<file path="src/rtl/pm_reduce_serial.sv">
// Serial reduction modulo p = 2^N - C: folds x = hi*2^N + lo into lo + hi*C until x < 2^N,
// with hi*C formed by a shift-and-add over the CW bits of C, MSB first.
module pm_reduce_serial #(
  parameter int N  = 255,
  parameter int C  = 19,
  parameter int CW = 5,
  parameter int IW = 512
) (
  input  logic          clk,
  input  logic          reset,
  input  logic          in_valid,
  output logic          in_ready,
  input  logic [IW-1:0] in_data,
  input  logic          in_partial,
  output logic          out_valid,
  input  logic          out_ready,
  output logic [N-1:0]  out_data,
  output logic [2:0]    out_folds,
  output logic          busy
);

  localparam int XW = IW + 1;                // accumulator width
  localparam int HW = XW - N;                // width of the high part x[IW:N]
  localparam int AW = HW + CW;               // hi * C < 2^(HW+CW)
  localparam int BW = (CW > 1) ? $clog2(CW) : 1;

  localparam logic [CW-1:0] C_VEC = CW'(C);
  localparam logic [N-1:0]  P_VAL = ~N'(0) - N'(C - 1);

  typedef enum logic [2:0] {
    S_IDLE,
    S_CHECK,
    S_MUL,
    S_FOLD,
    S_OUT
  } state_t;

  state_t         state_q, state_d;
  logic [XW-1:0]  x_q, x_d;
  logic [HW-1:0]  hi_q, hi_d;
  logic [N-1:0]   lo_q, lo_d;
  logic [AW-1:0]  acc_q, acc_d;
  logic [BW-1:0]  bit_q, bit_d;
  logic [2:0]     folds_q, folds_d;
  logic           partial_q, partial_d;
  logic           out_valid_q, out_valid_d;
  logic [N-1:0]   out_data_q, out_data_d;
  logic [2:0]     out_folds_q, out_folds_d;

  // NOTE: every flop, datapath included, is cleared by the synchronous reset so that an
  // abandoned operation leaves no residue visible on the outputs.
  always_ff @(posedge clk) begin
    if (reset) begin
      state_q     <= S_IDLE;
      x_q         <= '0;
      hi_q        <= '0;
      lo_q        <= '0;
      acc_q       <= '0;
      bit_q       <= '0;
      folds_q     <= '0;
      partial_q   <= 1'b0;
      out_valid_q <= 1'b0;
      out_data_q  <= '0;
      out_folds_q <= '0;
    end else begin
      state_q     <= state_d;
      x_q         <= x_d;
      hi_q        <= hi_d;
      lo_q        <= lo_d;
      acc_q       <= acc_d;
      bit_q       <= bit_d;
      folds_q     <= folds_d;
      partial_q   <= partial_d;
      out_valid_q <= out_valid_d;
      out_data_q  <= out_data_d;
      out_folds_q <= out_folds_d;
    end
  end

  // NOTE: every _d defaults to its _q before the case statement, so no path leaves a
  // variable unassigned and no latch is inferred.
  always_comb begin
    state_d     = state_q;
    x_d         = x_q;
    hi_d        = hi_q;
    lo_d        = lo_q;
    acc_d       = acc_q;
    bit_d       = bit_q;
    folds_d     = folds_q;
    partial_d   = partial_q;
    out_valid_d = out_valid_q;
    out_data_d  = out_data_q;
    out_folds_d = out_folds_q;

    case (state_q)
      S_IDLE: begin
        if (in_valid) begin
          x_d       = {1'b0, in_data};
          partial_d = in_partial;
          folds_d   = '0;
          state_d   = S_CHECK;
        end
      end

      S_CHECK: begin
        if (|x_q[XW-1:N]) begin
          hi_d    = x_q[XW-1:N];
          lo_d    = x_q[N-1:0];
          acc_d   = '0;
          bit_d   = BW'(CW - 1);
          state_d = S_MUL;
        end else begin
          // x < 2^N here, so one conditional subtraction completes the reduction
          if (!partial_q && (x_q[N-1:0] >= P_VAL)) begin
            out_data_d = x_q[N-1:0] - P_VAL;
          end else begin
            out_data_d = x_q[N-1:0];
          end
          out_folds_d = folds_q;
          out_valid_d = 1'b1;
          state_d     = S_OUT;
        end
      end

      S_MUL: begin
        acc_d = {acc_q[AW-2:0], 1'b0} + (C_VEC[bit_q] ? {{CW{1'b0}}, hi_q} : '0);
        if (bit_q == '0) begin
          state_d = S_FOLD;
        end else begin
          bit_d = bit_q - BW'(1);
        end
      end

      S_FOLD: begin
        x_d     = {{(XW-N){1'b0}}, lo_q} + {{(XW-AW){1'b0}}, acc_q};
        folds_d = (folds_q == 3'd7) ? folds_q : folds_q + 3'd1;
        state_d = S_CHECK;
      end

      S_OUT: begin
        if (out_ready) begin
          out_valid_d = 1'b0;
          state_d     = S_IDLE;
        end
      end

      default: state_d = S_IDLE;
    endcase
  end

  assign in_ready  = (state_q == S_IDLE);
  assign busy      = (state_q != S_IDLE);
  assign out_valid = out_valid_q;
  assign out_data  = out_data_q;
  assign out_folds = out_folds_q;

endmodule

</file>
<file path="config.mk">
export PLATFORM = asap7
export DESIGN_NAME = pm_reduce_serial
export DESIGN_NICKNAME = d
export VERILOG_FILES = /design/src/rtl/pm_reduce_serial.sv
export SDC_FILE = /design/constraint.sdc
export NUM_CORES = 2
export LEC_CHECK = 0
export BUFFER_PORTS_ARGS = -buffer_cell BUFx2_ASAP7_75t_R
export CAP_MARGIN = 15
export CORE_UTILIZATION = 43
export CORNER = BC
export DETAILED_ROUTE_END_ITERATION = 10
export GPL_ROUTABILITY_DRIVEN = 0
export HOLD_SLACK_MARGIN = 10.0
export PLACE_DENSITY_LB_ADDON = 0.15
export SYNTH_ARGS = -nofsm -noshare
export SYNTH_HDL_FRONTEND = slang
export SYNTH_SLANG_ARGS = --single-unit
</file>
<file path="constraint.sdc">
# times in ps, capacitances in fF
create_clock -name clk -period 620 [get_ports clk]
set_input_delay 124 -clock clk [delete_from_list [all_inputs] [get_ports clk]]
set_output_delay 124 -clock clk [all_outputs]
set_load 5 [all_outputs]
</file>
* Yosys cells after proc, flatten, opt, wreduce, memory -nomap -nowiden
Memory sizes are Yosys's and may differ from the RTL's. A register that Yosys moved wholly into a read port is not among the register bits.
Index checks and enable logic that the tools add are counted.
** Cells by class
- Reductions and logical operators :: 18
- Equality and inequality tests :: 12
- Muxes and demuxes :: 23
- $lt $le $gt $ge :: 2
- Add/subtract/negate cells :: 5
- Bitwise gates (word level) :: 1
** Operators with widths (count)
- one-hot mux 513 bit (2 select lines) :: 1
- one-hot mux 263 bit (2 select lines) :: 1
- two-way mux 513 bit :: 1
- adder 255 x 263 -> 264 bit :: 1
- adder 263 x 258 -> 263 bit :: 1
- two-way mux 263 bit :: 1
- two-way mux 258 bit :: 1
- OR reduction 258 bit :: 1
- >= comparator 255 bit, second input constant :: 1
- two-way mux 255 bit :: 1
- subtractor 255 bit, second input constant :: 1
- two-way mux 3 bit :: 10
- one-hot mux 3 bit (5 select lines) :: 1
- != test 2 bit, second input constant :: 7
- one-hot mux 3 bit (2 select lines) :: 2
- AND reduction 3 bit :: 4
- AND reduction 2 bit :: 5
- equality test 3 x 2 -> 1 bit, second input constant :: 2
- equality test 3 bit, second input constant :: 2
- logical NOT 3 bit :: 2
- nonzero test 2 bit :: 3
- less-than comparator 3 x 4 -> 1 bit, second input constant :: 1
- adder 3 x 1 -> 3 bit, second input constant :: 1
- equality test 3 x 1 -> 1 bit, second input constant :: 1
- other kinds (7) :: 9
** Word-level totals
- Memories kept :: 1
- Bits in read-only memories :: 8
- Logic and storage cells :: 73
- Input bits :: 517
- Output and inout port bits :: 261
- Register bits after elaboration :: 1558
** Memories
- (no name shown) :: depth 8, width 1, rd ports 1, clocked after Yosys merged registers in 1, write ports 0, RTL line 126 : acc_d = {acc_q[AW-2:0], 1'b0} + (C_VEC[bit_q] ? {{CW{1'b0}}, hi_q} : '0);

* Longest topological paths before layout
- Word-level depth :: 5
- Mapped depth :: 21
- Depth with buffers taken out :: 18

* Least setup slack after synthesis
No wires, ideal clock.
- Path kind :: register -> register
- From :: register acc_q[1]
- To :: register x_q[246]
- Setup time :: 15.2 ps
- Required time :: 604.8 ps
- Data arrival time :: 435.4 ps
- Slack :: 169.4 ps
- Period minus slack after synthesis :: 450.6 ps
- Path buffers :: 1
- Cell stages (with the launch flop) :: 20
- Path through :: DFFHQNx1 > BUFx3 > INVx1 > FAx1 > OAI21x1 > AO221x1 > AND3x1 > AO211x2 > AO221x1 > AO221x1 > AO21x1 > AO221x1 > AND3x1 > OR2x2 > AO221x1 > AO221x1 > AO21x1 > AO21x1 > XOR2x2 > OA211x2
** On the way
- Word-level cells in the longest chain between the ends :: 2
** RTL lines
- start: declaration :: RTL line 42 : logic [AW-1:0] acc_q, acc_d;
- start signal: assignment :: RTL line 58 : acc_q <= '0;
- start signal: assignment :: RTL line 70 : acc_q <= acc_d;
- adder 255 x 263 -> 264 bit :: RTL line 135 : x_d = {{(XW-N){1'b0}}, lo_q} + {{(XW-AW){1'b0}}, acc_q};
- one-hot mux 513 bit (2 select lines) :: RTL line 95 : case (state_q)
- end signal: assignment :: RTL line 55 : x_q <= '0;
- end signal: assignment :: RTL line 67 : x_q <= x_d;
- end: declaration :: RTL line 39 : logic [XW-1:0] x_q, x_d;
Every way passes these cells.
A chain may end at the register's enable or synchronous reset.

==> impl_metrics.yaml <==
cells_and_area:
  drive_gt1_share_pct: 42.82
  fin_nets: 16410
  final_common_cell: "AO21x1"
  syn_to_final_growth_pct: 4.214
  stdcell_area_sq_um: 1936
  insertedDiodeCount: 0
  final_cell_mix: "AO21x1, DFFHQNx1, AND2x2"
sta:
  slew-limit-headroom_pct: -6.625
  rsz0062_at_grt: "no"
  hold_viol_final: 0
  fin_ws_ps: 18.16
  worst_pin_slew_ps: 341.2
  post-route-period-util_pct: 97.07
  fmax_ghz: 1.662
  timing.setup.tns_ps: 0
  clock_skew_ps: 14.69
  report.final.slew_viol_count: 22
  finalSetupViolations: 0
  fin_crit_ps: 601.8
place:
  place_hpwl_um: 58370
  io_buffer_count: 777
  placed_area_sq_um: 1876
  dp_slack_ps: 70.77
synthesis:
  yosysSeqAreaShare_pct: 24.44
  synth_area_leaders: "DFFHQNx1, AO21x1, AND2x2"
  synth_nets: 16330
  syn_area_sq_um: 1858
  synth_area_leader_cell: "DFFHQNx1"
  synth_cells: 15810
  ys_seq_elements: 1557
  ys_types: 59
  yosysTopAreaCellShare_pct: 24.44
  synth_area_per_cell_sq_um: 0.1175
  yosys_warnings: 1
status:
  status: "finished with violations"
  violations: "max-slew violations"
cts:
  numCtsBuffers: 93
  cts_setup_buffers: 0
  root_buffer: "BUFx16f"
  cts_tree: "done"
  htreeDepth: 3
  clock_latency_ps: 110
  hold_buffers: 86
  clock_path_buffers: 4
  path_clk_slew_ps: 19
  postCtsResizedCells: 0
  cts_sinks: 1557
setup_path:
  crit_type: "flop to flop"
  path_cells: "BUFx3 > BUFx6f > BUFx6f > AO21x1 > AO32x1 > INVx1 > OA22x2 > OA21x2 > INVx1 > AOI21x1 > OA21x2 > OAI21x1 > AO221x1 > AOI221x1 > NOR2x1 > XOR2x2 > OAI22x1"
  critical_path.slowest_cell: "DFFHQNx3"
  end_kind: "flop"
  critPathLaunchType: "flop"
  cp.depth: 17
  path_buf_inv: 5
  r2r_slack_ps: 18
  critPathTopFamily: "compound AO/OA/AOI/OAI gates"
  r2r-end: "acc_q[261]$_SDFFE_PP0P_"
  cp_slowest_stage_delay_ps: 75
  worst-r2r-cell-count: 17
  cp_max_fo: 74
  required_ps: 709
  cp.arrival_ps: 690
global_route:
  grt_pass1_vias: 127400
  overflow: 0
  grt_pass1_wl_um: 94120
  grt_max_degree: 113
  grt_usage_pct: 17.66
die:
  coreArea_sq_um: 4308
  initial_core_util_pct: 43.13
  ios: 778
  rows: 243
  die_w_um: 67.73
  chipHeight_um: 67.73
  design.die.area_sq_um: 4588
power_and_ir_drop:
  irDropWorstVdd_uv: 3485
  finalPower_mw: 11.65
  powerDensity_nw_per_um2: 6018
  p_leak_nw: 1421
detailed_routing:
  drt_pass1_iterations: 5
  routedWlPerCell_um: 4.274
  drtAntennaViolNets: 0
  m2_length_um: 24440
  dr_wl_m4_um: 8667
  highest_layer: "M7"
  vias_per_cell: 9.199
  wl_m3_um: 34790
  initialDrtViolationCount: 4385
  vias: 153600
  drcViolationCount: 0
  wl_um: 71340
job:
  maxCapViolations: 0
min_path:
  hold_depth: 2
  min_to: "x_q[426]$_SDFFE_PP0P_"
  hold_start: "in_data[426]"
  holdCritPathClass: "input port to flop"
-- report_power, final --
group | switching (mW) | internal (mW) | total [mW]
Combinational | 1.37 | 1.49 | 2.87
Sequential | 0.574 | 4.25 | 4.82
Clock | 1.58 | 2.38 | 3.96
Total | 3.53 | 8.12 | 11.7
-- cell usage after synthesis (all sizes together) --
master  instances
AOI221         25
AOI211         32
OR2           534
AO31           13
AO22           91
AO33            1
AND4          180
FA              1
OR4           123
OR3           441
OAI22          46
INV          1329
OA211         910
OA22           19
AO221         177
AOI21         223
OR5            33
AND5           74
BUF          1088
AO211          15
OA221           3
NOR2         1018
AO32          234
XOR2          589
NAND3          21
AO222         105
XNOR2         648
MAJ           476
OA31           18
NAND2        1075
NOR3            6
OAI21         329
DFFHQN       1557
AOI22          32
OA33            1
AO21         1687
AND3          418
OA21          675
AND2         1514
OA222          49
-- metrics by stage --
step	hold WS (ps)	std cells	util [%]
CTS	10.01	16690	44.94
floorplan	38.33	15810	-
detailed placement	47.70	16440	43.54
global placement	46.59	16440	43.54
finish	35.25	16690	44.94
global route	25.00	16690	44.94
-- sequential cells by signal, summed over array words and instances (netlist names), named ones only --
| register | count |
|---|---|
| out_valid | 1 |
| partial_q | 1 |
| out_folds | 3 |
| out_data | 255 |
| lo_q | 255 |
| bit_q | 3 |
| state_q | 3 |
| x_q | 512 |
| hi_q | 257 |
| folds_q | 3 |
| acc_q | 263 |
-- layer usage --
metal	global-route usage, %	up-vias
M1	-	54730
M2	37.32	86280
M3	36.93	11010
M4	6.628	1510
M5	5.028	27
M6	0.01338	8
M7	0.03232	-
-- cells by family after synthesis --
kind of cell               Yosys count  share of synthesized area [%]
adders and majority gates          477                          3.373
buffers and inverters             2417                          7.624
AOI/OAI and AO/OA                 4685                          27.74
xor gates and xnor gates          1237                          10.68
DFF                               1557                          24.44
and+or+nand+nor                   5437                          26.15
-- final cells by class --
cell class,count,area [sq um]
clock buffer,135,48.45
sequential,1557,454.1
multi-input combinational,11840,1263
clock inverter,32,5.336
timing repair buffer,1074,85.70
inverter,1329,58.20
tap,731,21.32
fill,23180,2372
-- worst register-to-register path: cells and delay by family (launching register included) --
kind                   cells  stage delay (ps)
flip-flops                 1               75
buffers and inverters      5              189
AND/OR/NAND/NOR            1               20
AO/OA/AOI/OAI             10              278
XOR/XNOR                   1               23
-- worst max-delay path by stage --
stage / from / end / slack [ps]
after floorplan: acc_q[1]$_SDFFE_PP0P_ / x_q[246]$_SDFFE_PP0P_ / 169
after global placement: flop / acc_q[255]$_SDFFE_PP0P_ / 72
after detailed placement: flop / acc_q[255]$_SDFFE_PP0P_ / 71
after CTS: flop / acc_q[255]$_SDFFE_PP0P_ / 58
after global routing: flop / acc_q[261]$_SDFFE_PP0P_ / 23
final: flop / acc_q[261]$_SDFFE_PP0P_ / 18
Note: power is estimated with default switching activity, not from simulation.
